$ cat config.mk
export PLATFORM = ihp-sg13g2
export DESIGN_NAME = player_instr_encoder
export DESIGN_NICKNAME = d
export VERILOG_FILES = /design/src/rtl/player_instr_encoder.sv
export SDC_FILE = /design/constraint.sdc
export NUM_CORES = 1
export LEC_CHECK = 0
export BUFFER_PORTS_ARGS = -buffer_cell sg13g2_buf_1
export CORE_MARGIN = 30
export CORE_UTILIZATION = 50
export DETAILED_ROUTE_END_ITERATION = 16
export GPL_TIMING_DRIVEN = 0
export PLACE_DENSITY = 0.76
export RECOVER_POWER = 50
export SYNTH_ARGS = -nofsm -noshare
export SYNTH_HDL_FRONTEND = slang
export SYNTH_SLANG_ARGS = --single-unit
$ cat constraint.sdc
create_clock -name clk -period 1.6 [get_ports clk]
set_clock_uncertainty 0.15 [all_clocks]
set_input_delay 0.16 -clock clk [delete_from_list [all_inputs] [get_ports clk]]
set_output_delay 0.16 -clock clk [all_outputs]
set_load 0.02 [all_outputs]
$ cat src/rtl/player_instr_encoder.sv
// player_instr_encoder: queues game events and turns them, or held direction buttons, into player instruction words
// Ports:
//   clk, reset        - system clock, synchronous active-high reset
//   tick_10hz         - one-cycle strobe at the player movement sample point
//   btn_up/left/down/right - debounced, level-sensitive direction buttons
//   evt_valid/evt_op/evt_arg/evt_ready - event offer port, handshake on valid && ready
//   instruction       - {opcode, operand, 4'h0}; stat words last one cycle, move words last until a tick
//   fifo_level        - number of queued events
//   drop_count        - saturating count of rejected opcodes
module player_instr_encoder #(
  parameter int FIFO_DEPTH = 4
) (
  input  logic                          clk,
  input  logic                          reset,
  input  logic                          tick_10hz,
  input  logic                          btn_up,
  input  logic                          btn_left,
  input  logic                          btn_down,
  input  logic                          btn_right,
  input  logic                          evt_valid,
  input  logic [3:0]                    evt_op,
  input  logic [7:0]                    evt_arg,
  output logic                          evt_ready,
  output logic [15:0]                   instruction,
  output logic [$clog2(FIFO_DEPTH):0]   fifo_level,
  output logic [7:0]                    drop_count
);
  localparam int AW = $clog2(FIFO_DEPTH);
  typedef enum logic [1:0] {IDLE, STAT, MOVE} state_t;
  state_t state, state_nx;
  logic [11:0] mem [FIFO_DEPTH];
  logic [AW-1:0] wr_ptr, rd_ptr;
  logic [AW:0] count_nx;
  logic op_ok, push, drop, pop, decide, any_btn, empty;
  logic [7:0] dir;
  logic [15:0] instr_nx;
  always_comb begin
    op_ok    = (evt_op >= 4'h1 && evt_op <= 4'h4) || evt_op == 4'h6;
    empty    = fifo_level == '0;
    push     = evt_valid && evt_ready && op_ok;
    drop     = evt_valid && evt_ready && !op_ok;
    // A committed move only re-evaluates on a tick; every other state decides each cycle.
    decide   = state != MOVE || tick_10hz;
    pop      = decide && !empty;
    count_nx = fifo_level + {{AW{1'b0}}, push} - {{AW{1'b0}}, pop};
    any_btn  = btn_up || btn_left || btn_down || btn_right;
    dir      = btn_up ? 8'd0 : btn_left ? 8'd1 : btn_down ? 8'd2 : 8'd3;
    state_nx = !decide ? state : !empty ? STAT : any_btn ? MOVE : IDLE;
    instr_nx = !decide ? instruction : !empty ? {mem[rd_ptr], 4'h0} :
               any_btn ? {4'h5, dir, 4'h0} : 16'h0000;
  end
  always_ff @(posedge clk) begin
    if (reset) begin
      state       <= IDLE;
      instruction <= 16'h0000;
      wr_ptr      <= '0;
      rd_ptr      <= '0;
      fifo_level  <= '0;
      drop_count  <= 8'd0;
      evt_ready   <= 1'b0;
    end else begin
      state       <= state_nx;
      instruction <= instr_nx;
      fifo_level  <= count_nx;
      evt_ready   <= count_nx != (AW+1)'(FIFO_DEPTH);
      if (push) wr_ptr <= wr_ptr + 1'b1;
      if (pop) rd_ptr <= rd_ptr + 1'b1;
      if (drop && drop_count != 8'hff) drop_count <= drop_count + 8'd1;
    end
  end
  always_ff @(posedge clk) begin
    if (push) mem[wr_ptr] <= {evt_op, evt_arg};
  end
endmodule

# Yosys cells after proc, flatten, opt, wreduce, memory -nomap -nowiden
# Memories as Yosys holds them, arrays and structs flattened. A register that Yosys moved wholly into a read port is not among the register bits.
# Cells that the tools add are included.
# word_totals
input_bits,20
ramBits,48
word_cells,44
regBits,34
mem_count,1
# op_classes
n_addsub,5
n_eq_ne,4
magnitude_cmp,2
muxes,11
n_reduce_logical,14
# memory_table
memory,depth,word_bits,read_ports,rd_ports_with_merged_regs,wr,line_no,source
mem,4,12,1,1,1,31,logic [11:0] mem [FIFO_DEPTH];
# op_table
cell,count
$mux 16,1
$mux 15,1
$mux 2,6
$add 8x1->8 const B,1
$ne 8x8->1 const B,1
$logic_and 1x1->1,6
$logic_or 1x1->1,5
$add 2x1->2 const B,2
$eq 4x3->1 const B,1
$ge 4x1->1 const B,1
$le 4x3->1 const B,1
$add 3x1->3,1
$logic_not 3->1,1
$mux 1,3
$ne 3x3->1 const B,1
$sub 3x1->3,1
$logic_not 1->1,2
$ne 2x2->1 const B,1

# Logic depth before layout (Yosys ltp)
# Gate-level depths: netlist (run 1).
# logic_depth
word_depth,7
mapped_depth,7
ltp_nobuf,5

# Worst setup path after synthesis (run 1)
# No wires, ideal clock.
# synth_path
path_type,register -> register
from,reg evt_ready
to,mem mem[1][8]
n_path_buf,2
setup_time_ps,123
stages_incl_launch_ff,7
t_arrival_ps,1009
path_slack_ps,319
path_cell_list,dfrbpq_1 and4_1 buf_2 nand2_1 nor2_2 buf_4 mux2_2
# synth_via
elab_chain_len,4
# synth_lines
element,line_no,source
from (decl),23,"output logic evt_ready,"
from (signal assigned),65,evt_ready <= count_nx != (AW+1)'(FIFO_DEPTH);
$logic_and 1x1->1 (2 in a row),40,push = evt_valid && evt_ready && op_ok;
$mux 1,72,"if (push) mem[wr_ptr] <= {evt_op, evt_arg};"
$mux 1 (not written as such),72,
to (decl),31,
# Every way passes these cells.

# Worst setup path after layout (run 1)
# layout_path
from,reg evt_ready
to,mem mem[3][8]
# Same word-level chain as after synthesis.

==> flow_summary.ini, run 1 <==
[drt]
wl_per_cell_um = 26.2
avgViaCountPerCell = 5.47
ant_nets = 0
routed_wl_um = 11800
drc_errors = 0
vias = 2469
drtPass1Iterations = 4
drtIter0Drc = 112

[grt]
antenna_found_initial = 0
grt_pass1_wl_um = 18000
grt_max_degree = 17
grt_usage = 0.0533
grt_remaining_overflow = 0
grt_pass1_vias = 2665

[synthesis]
synth_comb_area_leader = multiplexers
netlist_area_mm2 = 0.00662
postSynthCellCount = 280
syn_area_per_cell_um2 = 23.6
synthSimpleGateAreaFrac = 0.112
synth_common_cells = 80 x dfrbpq_1, 41 x mux2_1, 18 x nor2_1, 12 x mux4_1, 12 x nor2b_1
ys_top_cells_by_area = dfrbpq_1 59%, mux2_1 11%, mux4_1 6.9%, nor2_1 2.0%, a21o_1 1.7%
synth_seq_cells = 80
yosysWarnings = 1
synth-xor-area-share = 0.0197
synth_top_area_frac = 0.592
ys_dominant_reg_cell = dfrbpq_1
yosys.area.top_type = dfrbpq_1
synth.most_common_cell = dfrbpq_1
synth.distinct_cells = 36
synth-compound-area-share = 0.0458
seq_area_frac_synth = 0.592
synth.mux.area_fraction = 0.197

[timing]
slew_viol_final = 0
relSlewSlack = 0.867
setup_ws_ns = 0.120
period_share = 0.925
period_needed_ns = 1.48
hold_viol = 0
setup_viol = 0
rsz0062_at_grt = no
drv_fanout = 1
tightest_slew_ns = 0.333
max_freq_mhz = 676

[outcome]
violations = max-fanout violations
outcome = finished with violations

[floorplanning]
fp.dieArea_mm2 = 0.0306
pin_count = 48
tap_cells = 0
num_rows = 30
die_h_um = 175
core-area_mm2 = 0.0130
die_w_um = 175
start_util = 0.509

[layout]
finalNetCount = 473
fill_cells = 604
multiInputGateArea_mm2 = 0.00248
layout-drive-gt1-share = 0.0798
register_area_mm2 = 0.00392
area_growth_pct = 24.9
n_antenna_cell = 0
final_util = 0.635

[cts]
htreeDepth = 4
cts_tree = built
clock_latency_ns = 0.34
cts_buffer_depth = 2
cts-root-buf = buf_4
numCtsBuffers = 17
clk_pin_slew_ns = 0.04
clock-sinks = 80

[place]
pre_cts_slack_ns = -0.347
portBuffers = 43
gp_congestion = 0.507
hpwl_um = 8870

[worst_setup_path]
worst_setup_path_end_kind = register
crit_arrival_ns = 1.55
critPathMaxFanout = 8
startpoint_type = register
worstSetupPathType = register to register
worstPathRequired_ns = 1.67
rrSetupSlack_ns = 0.12

[power]
power.leakage_uw = 0.350
powerDensity_mw_per_mm2 = 549
p_total_uw = 4530
peakVddDrop_uv = 9040

[hold_path]
hold_path.class = primary input to register

[job]
max-cap-violations = 0
[stage by stage]
step	hold WS, ns	TNS, ns	area, um^2	cells
finish	0.0512	0	8260	451
global route	0.0496	0	8260	451
CTS	0.0156	0	8240	449
detailed placement	0.118	-7.10	7600	416
global placement	0.115	-0.376	7520	405
floorplan	0.104	0	7210	362
[logic make-up (layout without fill, tap and decap cells)]
logic type      after synthesis  after routing
compound gates               28             28
xor+xnor                      9              9
buf+inv                      24            113
flops                        80             80
mux                          58             58
other cells                   2             84
simple gates                 79             79
[flip-flops by register name, summed over array words and instances (netlist names), named ones only]
register,count
drop_count,8
evt_ready,1
fifo_level,3
instruction,12
mem,48
rd_ptr,2
state,2
wr_ptr,2
[metal layers]
layer	wire, um	up-vias	GRT usage	part of all wire
Metal3	5160	34	0.0837	0.44
Metal1	-	1333	-	-
Metal5	0	-	0	0
Metal4	291	0	0.000721	0.025
Metal2	6360	1102	0.134	0.54
[path summary, 6_finish.rpt]
kind / from / to / cells past startpoint
worst max-delay path: evt_ready$_SDFF_PP0_ / mem[3][8]$_DFFE_PP_ / 6
worst min-delay path: evt_valid / drop_count[1]$_SDFFE_PP0P_ / 6
worst max register to register: evt_ready$_SDFF_PP0_ / mem[3][8]$_DFFE_PP_ / 6
worst min register to register: mem[1][11]$_DFFE_PP_ / mem[1][11]$_DFFE_PP_ / 1
[power breakdown]
part,internal (uW),switching [uW],total [uW]
Combinational,206,146,351
Sequential,2880,48.9,2930
Clock,753,498,1250
[cell usage in the layout, fill, tap and decap left out, drive strengths merged]
master	n
a21o	9
a21oi	11
a221oi	2
and2	4
and3	3
and4	4
buf	92
dfrbpq	80
dlygate4sd3	14
inv	7
mux2	46
mux4	12
nand2	8
nand2b	2
nand3	8
nand3b	2
nand4	3
nor2	19
nor2b	12
nor3	7
nor4	3
o21ai	6
or2	1
or3	2
or4	1
tiehi	80
tielo	4
xnor2	4
xor2	5
[critical path: stages (launching register included)]
cell and delay [ns]:
dfrbpq_1 0.20, and4_1 0.16, buf_2 0.13, nand3_1 0.17, buf_4 0.14, buf_1 0.21
mux2_2 0.20
[final cells by class]
class / count / area share
Multi-Input combinational cell: 174 / 0.300
Clock buffer: 17 / 0.0474
Buffer: 17 / 0.0200
Tie cell: 84 / 0.0738
Sequential cell: 80 / 0.474
Inverter: 7 / 0.00461
Timing Repair Buffer: 72 / 0.0801
[timing repair]
item | CTS | global route
pin swaps | 1 | 0
hold endpoints to repair | 50 | 1
gates resized for setup | 2 | 5
setup buffers | 2 | 2
gates cloned | 0 | 0
endpoints found under the setup margin | 14 | 18
hold buffers | 14 | 1
(Power assumes the default switching activity.)
==> run 2: changes to the inputs <==
ABC_AREA = 1   (was default)
CELL_PAD_IN_SITES_DETAIL_PLACEMENT = 1   (was default)
CELL_PAD_IN_SITES_GLOBAL_PLACEMENT = 2   (was default)
CORE_UTILIZATION = 38   (was 50)
PLACE_DENSITY = 0.84   (was 0.76)
==> flow_summary.ini, run 2 <==
[cts]
cts_buffer_depth = 2
cts-root-buf = buf_4
cts_tree = built
clock_latency_ns = 0.33
clk_pin_slew_ns = 0.03
clock-sinks = 80
numCtsBuffers = 17
htreeDepth = 4

[layout]
finalNetCount = 609
layout_common_cells = 80 x dfrbpq_1, 80 x tiehi, 72 x buf_1
postLayoutCellArea_mm2 = 0.00844
final_util = 0.480
largestRegisters = mem: 48 flops, instruction: 12 flops, drop_count: 8 flops
layout-drive-gt1-share = 0.104
n_antenna_cell = 0
area_growth_pct = 24.3
regMostFlops = mem
final_cells = 587
largest_reg_flops = 48

[worst_setup_path]
worst_setup_path_end_kind = register
worstSetupPathType = register to register
startpoint_type = register
crit_family = simple AND/OR/NAND/NOR gates
slowest_stage = dlygate4sd3_1
critPathMaxFanout = 5
path_buf_inv = 2
worstPathRequired_ns = 1.65
crit_arrival_ns = 1.55
cpPeakStageDelay_ns = 0.40
crit_path_cell_trace = nand2_2, dlygate4sd3_1, a21oi_2, nand2_1, nand2_2, inv_2, nor2_1, nor2_1, nor3_1

[timing]
hold_viol = 0
relSlewSlack = 0.890
whs_ns = 0.0102
max_freq_mhz = 667
drv_fanout = 1
period_needed_ns = 1.50
setup_viol = 0
slew_viol_final = 0
period_share = 0.937
tightest_slew_ns = 0.275
rsz0062_at_grt = no

[drt]
vias = 3078
avgViaCountPerCell = 5.24
ant_nets = 0
drtPass1Iterations = 4
drtIter0Drc = 109
wl_per_cell_um = 25.5
drc_errors = 0
routed_wl_um = 15000

[synthesis]
syn_area_per_cell_um2 = 16.5
yosysWarnings = 1
synth.most_common_cell = dfrbpq_1
seq_area_frac_synth = 0.577
postSynthCellCount = 411
synth_top_area_frac = 0.577
ys_top_cells_by_area = dfrbpq_1 58%, a21oi_1 8.7%, nor2_1 6.7%, nand2_1 4.2%, o21ai_1 3.6%
synth_seq_cells = 80
ys_dominant_reg_cell = dfrbpq_1
synth_common_cells = 80 x dfrbpq_1, 65 x a21oi_1, 63 x nor2_1, 39 x nand2_1, 37 x inv_1
synth.distinct_cells = 30
netlist_area_mm2 = 0.00679
yosys.area.top_type = dfrbpq_1

[place]
place_area_mm2 = 0.00783
hpwl_um = 12000
place_inst = 554
gp_congestion = 0.503
portBuffers = 43

[grt]
grt_pass1_wl_um = 23100
grt_remaining_overflow = 0
antenna_found_initial = 0
grt_pass1_vias = 3385
grt_max_degree = 17
grt_usage = 0.0559

[hold_path]
hold_path.class = primary input to register

[floorplanning]
pin_count = 48
die_h_um = 194
die_w_um = 194
num_rows = 35
start_util = 0.386
core-area_mm2 = 0.0176
tap_cells = 0
fp.dieArea_mm2 = 0.0375

[job]
max-cap-violations = 0

[power]
power.leakage_uw = 0.555
powerDensity_mw_per_mm2 = 747
peakVddDrop_uv = 8310

[outcome]
outcome = finished with violations
violations = max-fanout violations
run 2: cell types whose count changed after synthesis, moves of 13 or more:
| cell | delta |
|---|---|
| mux2_1 | -40 |
| inv_1 | +30 |
| nand2_1 | +31 |
| nor2_1 | +45 |
| a22oi_1 | +13 |
| a21oi_1 | +55 |
| o21ai_1 | +21 |
run 2: kinds of logic (layout without fill, tap and decap cells):
kind of cell / after synthesis / in the layout / share of synthesized area
AOI/OAI and AO/OA: 114 / 114 / 0.163
xor gates and xnor gates: 4 / 4 / 0.00855
buffers and inverters: 63 / 157 / 0.0692
DFF: 80 / 80 / 0.577
muxes: 1 / 1 / 0.00267
other: 2 / 84 / 0.00214
and+or+nand+nor: 147 / 147 / 0.177
run 2: worst paths after layout:
check,slack (ns),from,endpoint,cells after the start
max,0.10,evt_ready$_SDFF_PP0_,drop_count[2]$_SDFFE_PP0P_,9
min,0.01,tick_10hz,state[1]$_SDFFE_PP0P_,5
max reg2reg,0.10,evt_ready$_SDFF_PP0_,drop_count[2]$_SDFFE_PP0P_,9
min reg2reg,0.13,mem[0][11]$_DFFE_PP_,mem[0][11]$_DFFE_PP_,1
run 2: power breakdown:
| part | internal (uW) | switching, uW |
|---|---|---|
| Clock | 753 | 504 |
| Combinational | 558 | 995 |
| Sequential | 3330 | 165 |
run 2: cell type report:
cell class | count | area [um^2]
Timing Repair Buffer | 77 | 706
Clock buffer | 17 | 392
Buffer | 22 | 191
Tie cell | 84 | 610
Sequential cell | 80 | 3920
Fill cell | 1248 | 9150
Multi-Input combinational cell | 266 | 2380
Inverter | 41 | 243
run 2: worst register-to-register path: stages, from the launching register on:
cell,delay [ns]
dfrbpq_1,0.19
nand2_2,0.07
dlygate4sd3_1,0.40
a21oi_2,0.09
nand2_1,0.10
nand2_2,0.09
inv_2,0.04
nor2_1,0.09
nor2_1,0.06
nor3_1,0.08
run 2: per-stage QoR:
stage	total power, uW	TNS (ns)	setup slack [ns]
finish	6310	0	0.101
global route	6660	0	0.00617
CTS	6410	0	0.0428
detailed placement	5090	-4.00	-0.180
global placement	4990	0	0.112
floorplan	4550	0	0.343
run 2: layer usage:
metal,wire [um],track usage,up-vias,share of wire
Metal1,-,-,1672,-
Metal4,180,0,0,0.012
Metal3,6630,0.0903,28,0.44
Metal5,0,0,-,0
Metal2,8180,0.138,1378,0.55
run 2: what timing repair did:
| action | CTS | global route |
|---|---|---|
| hold endpoints to repair | 52 | 0 |
| setup endpoints to repair | 15 | 14 |
| hold buffers | 15 | 0 |
| setup buffers | 0 | 1 |
| resized for setup | 4 | 5 |
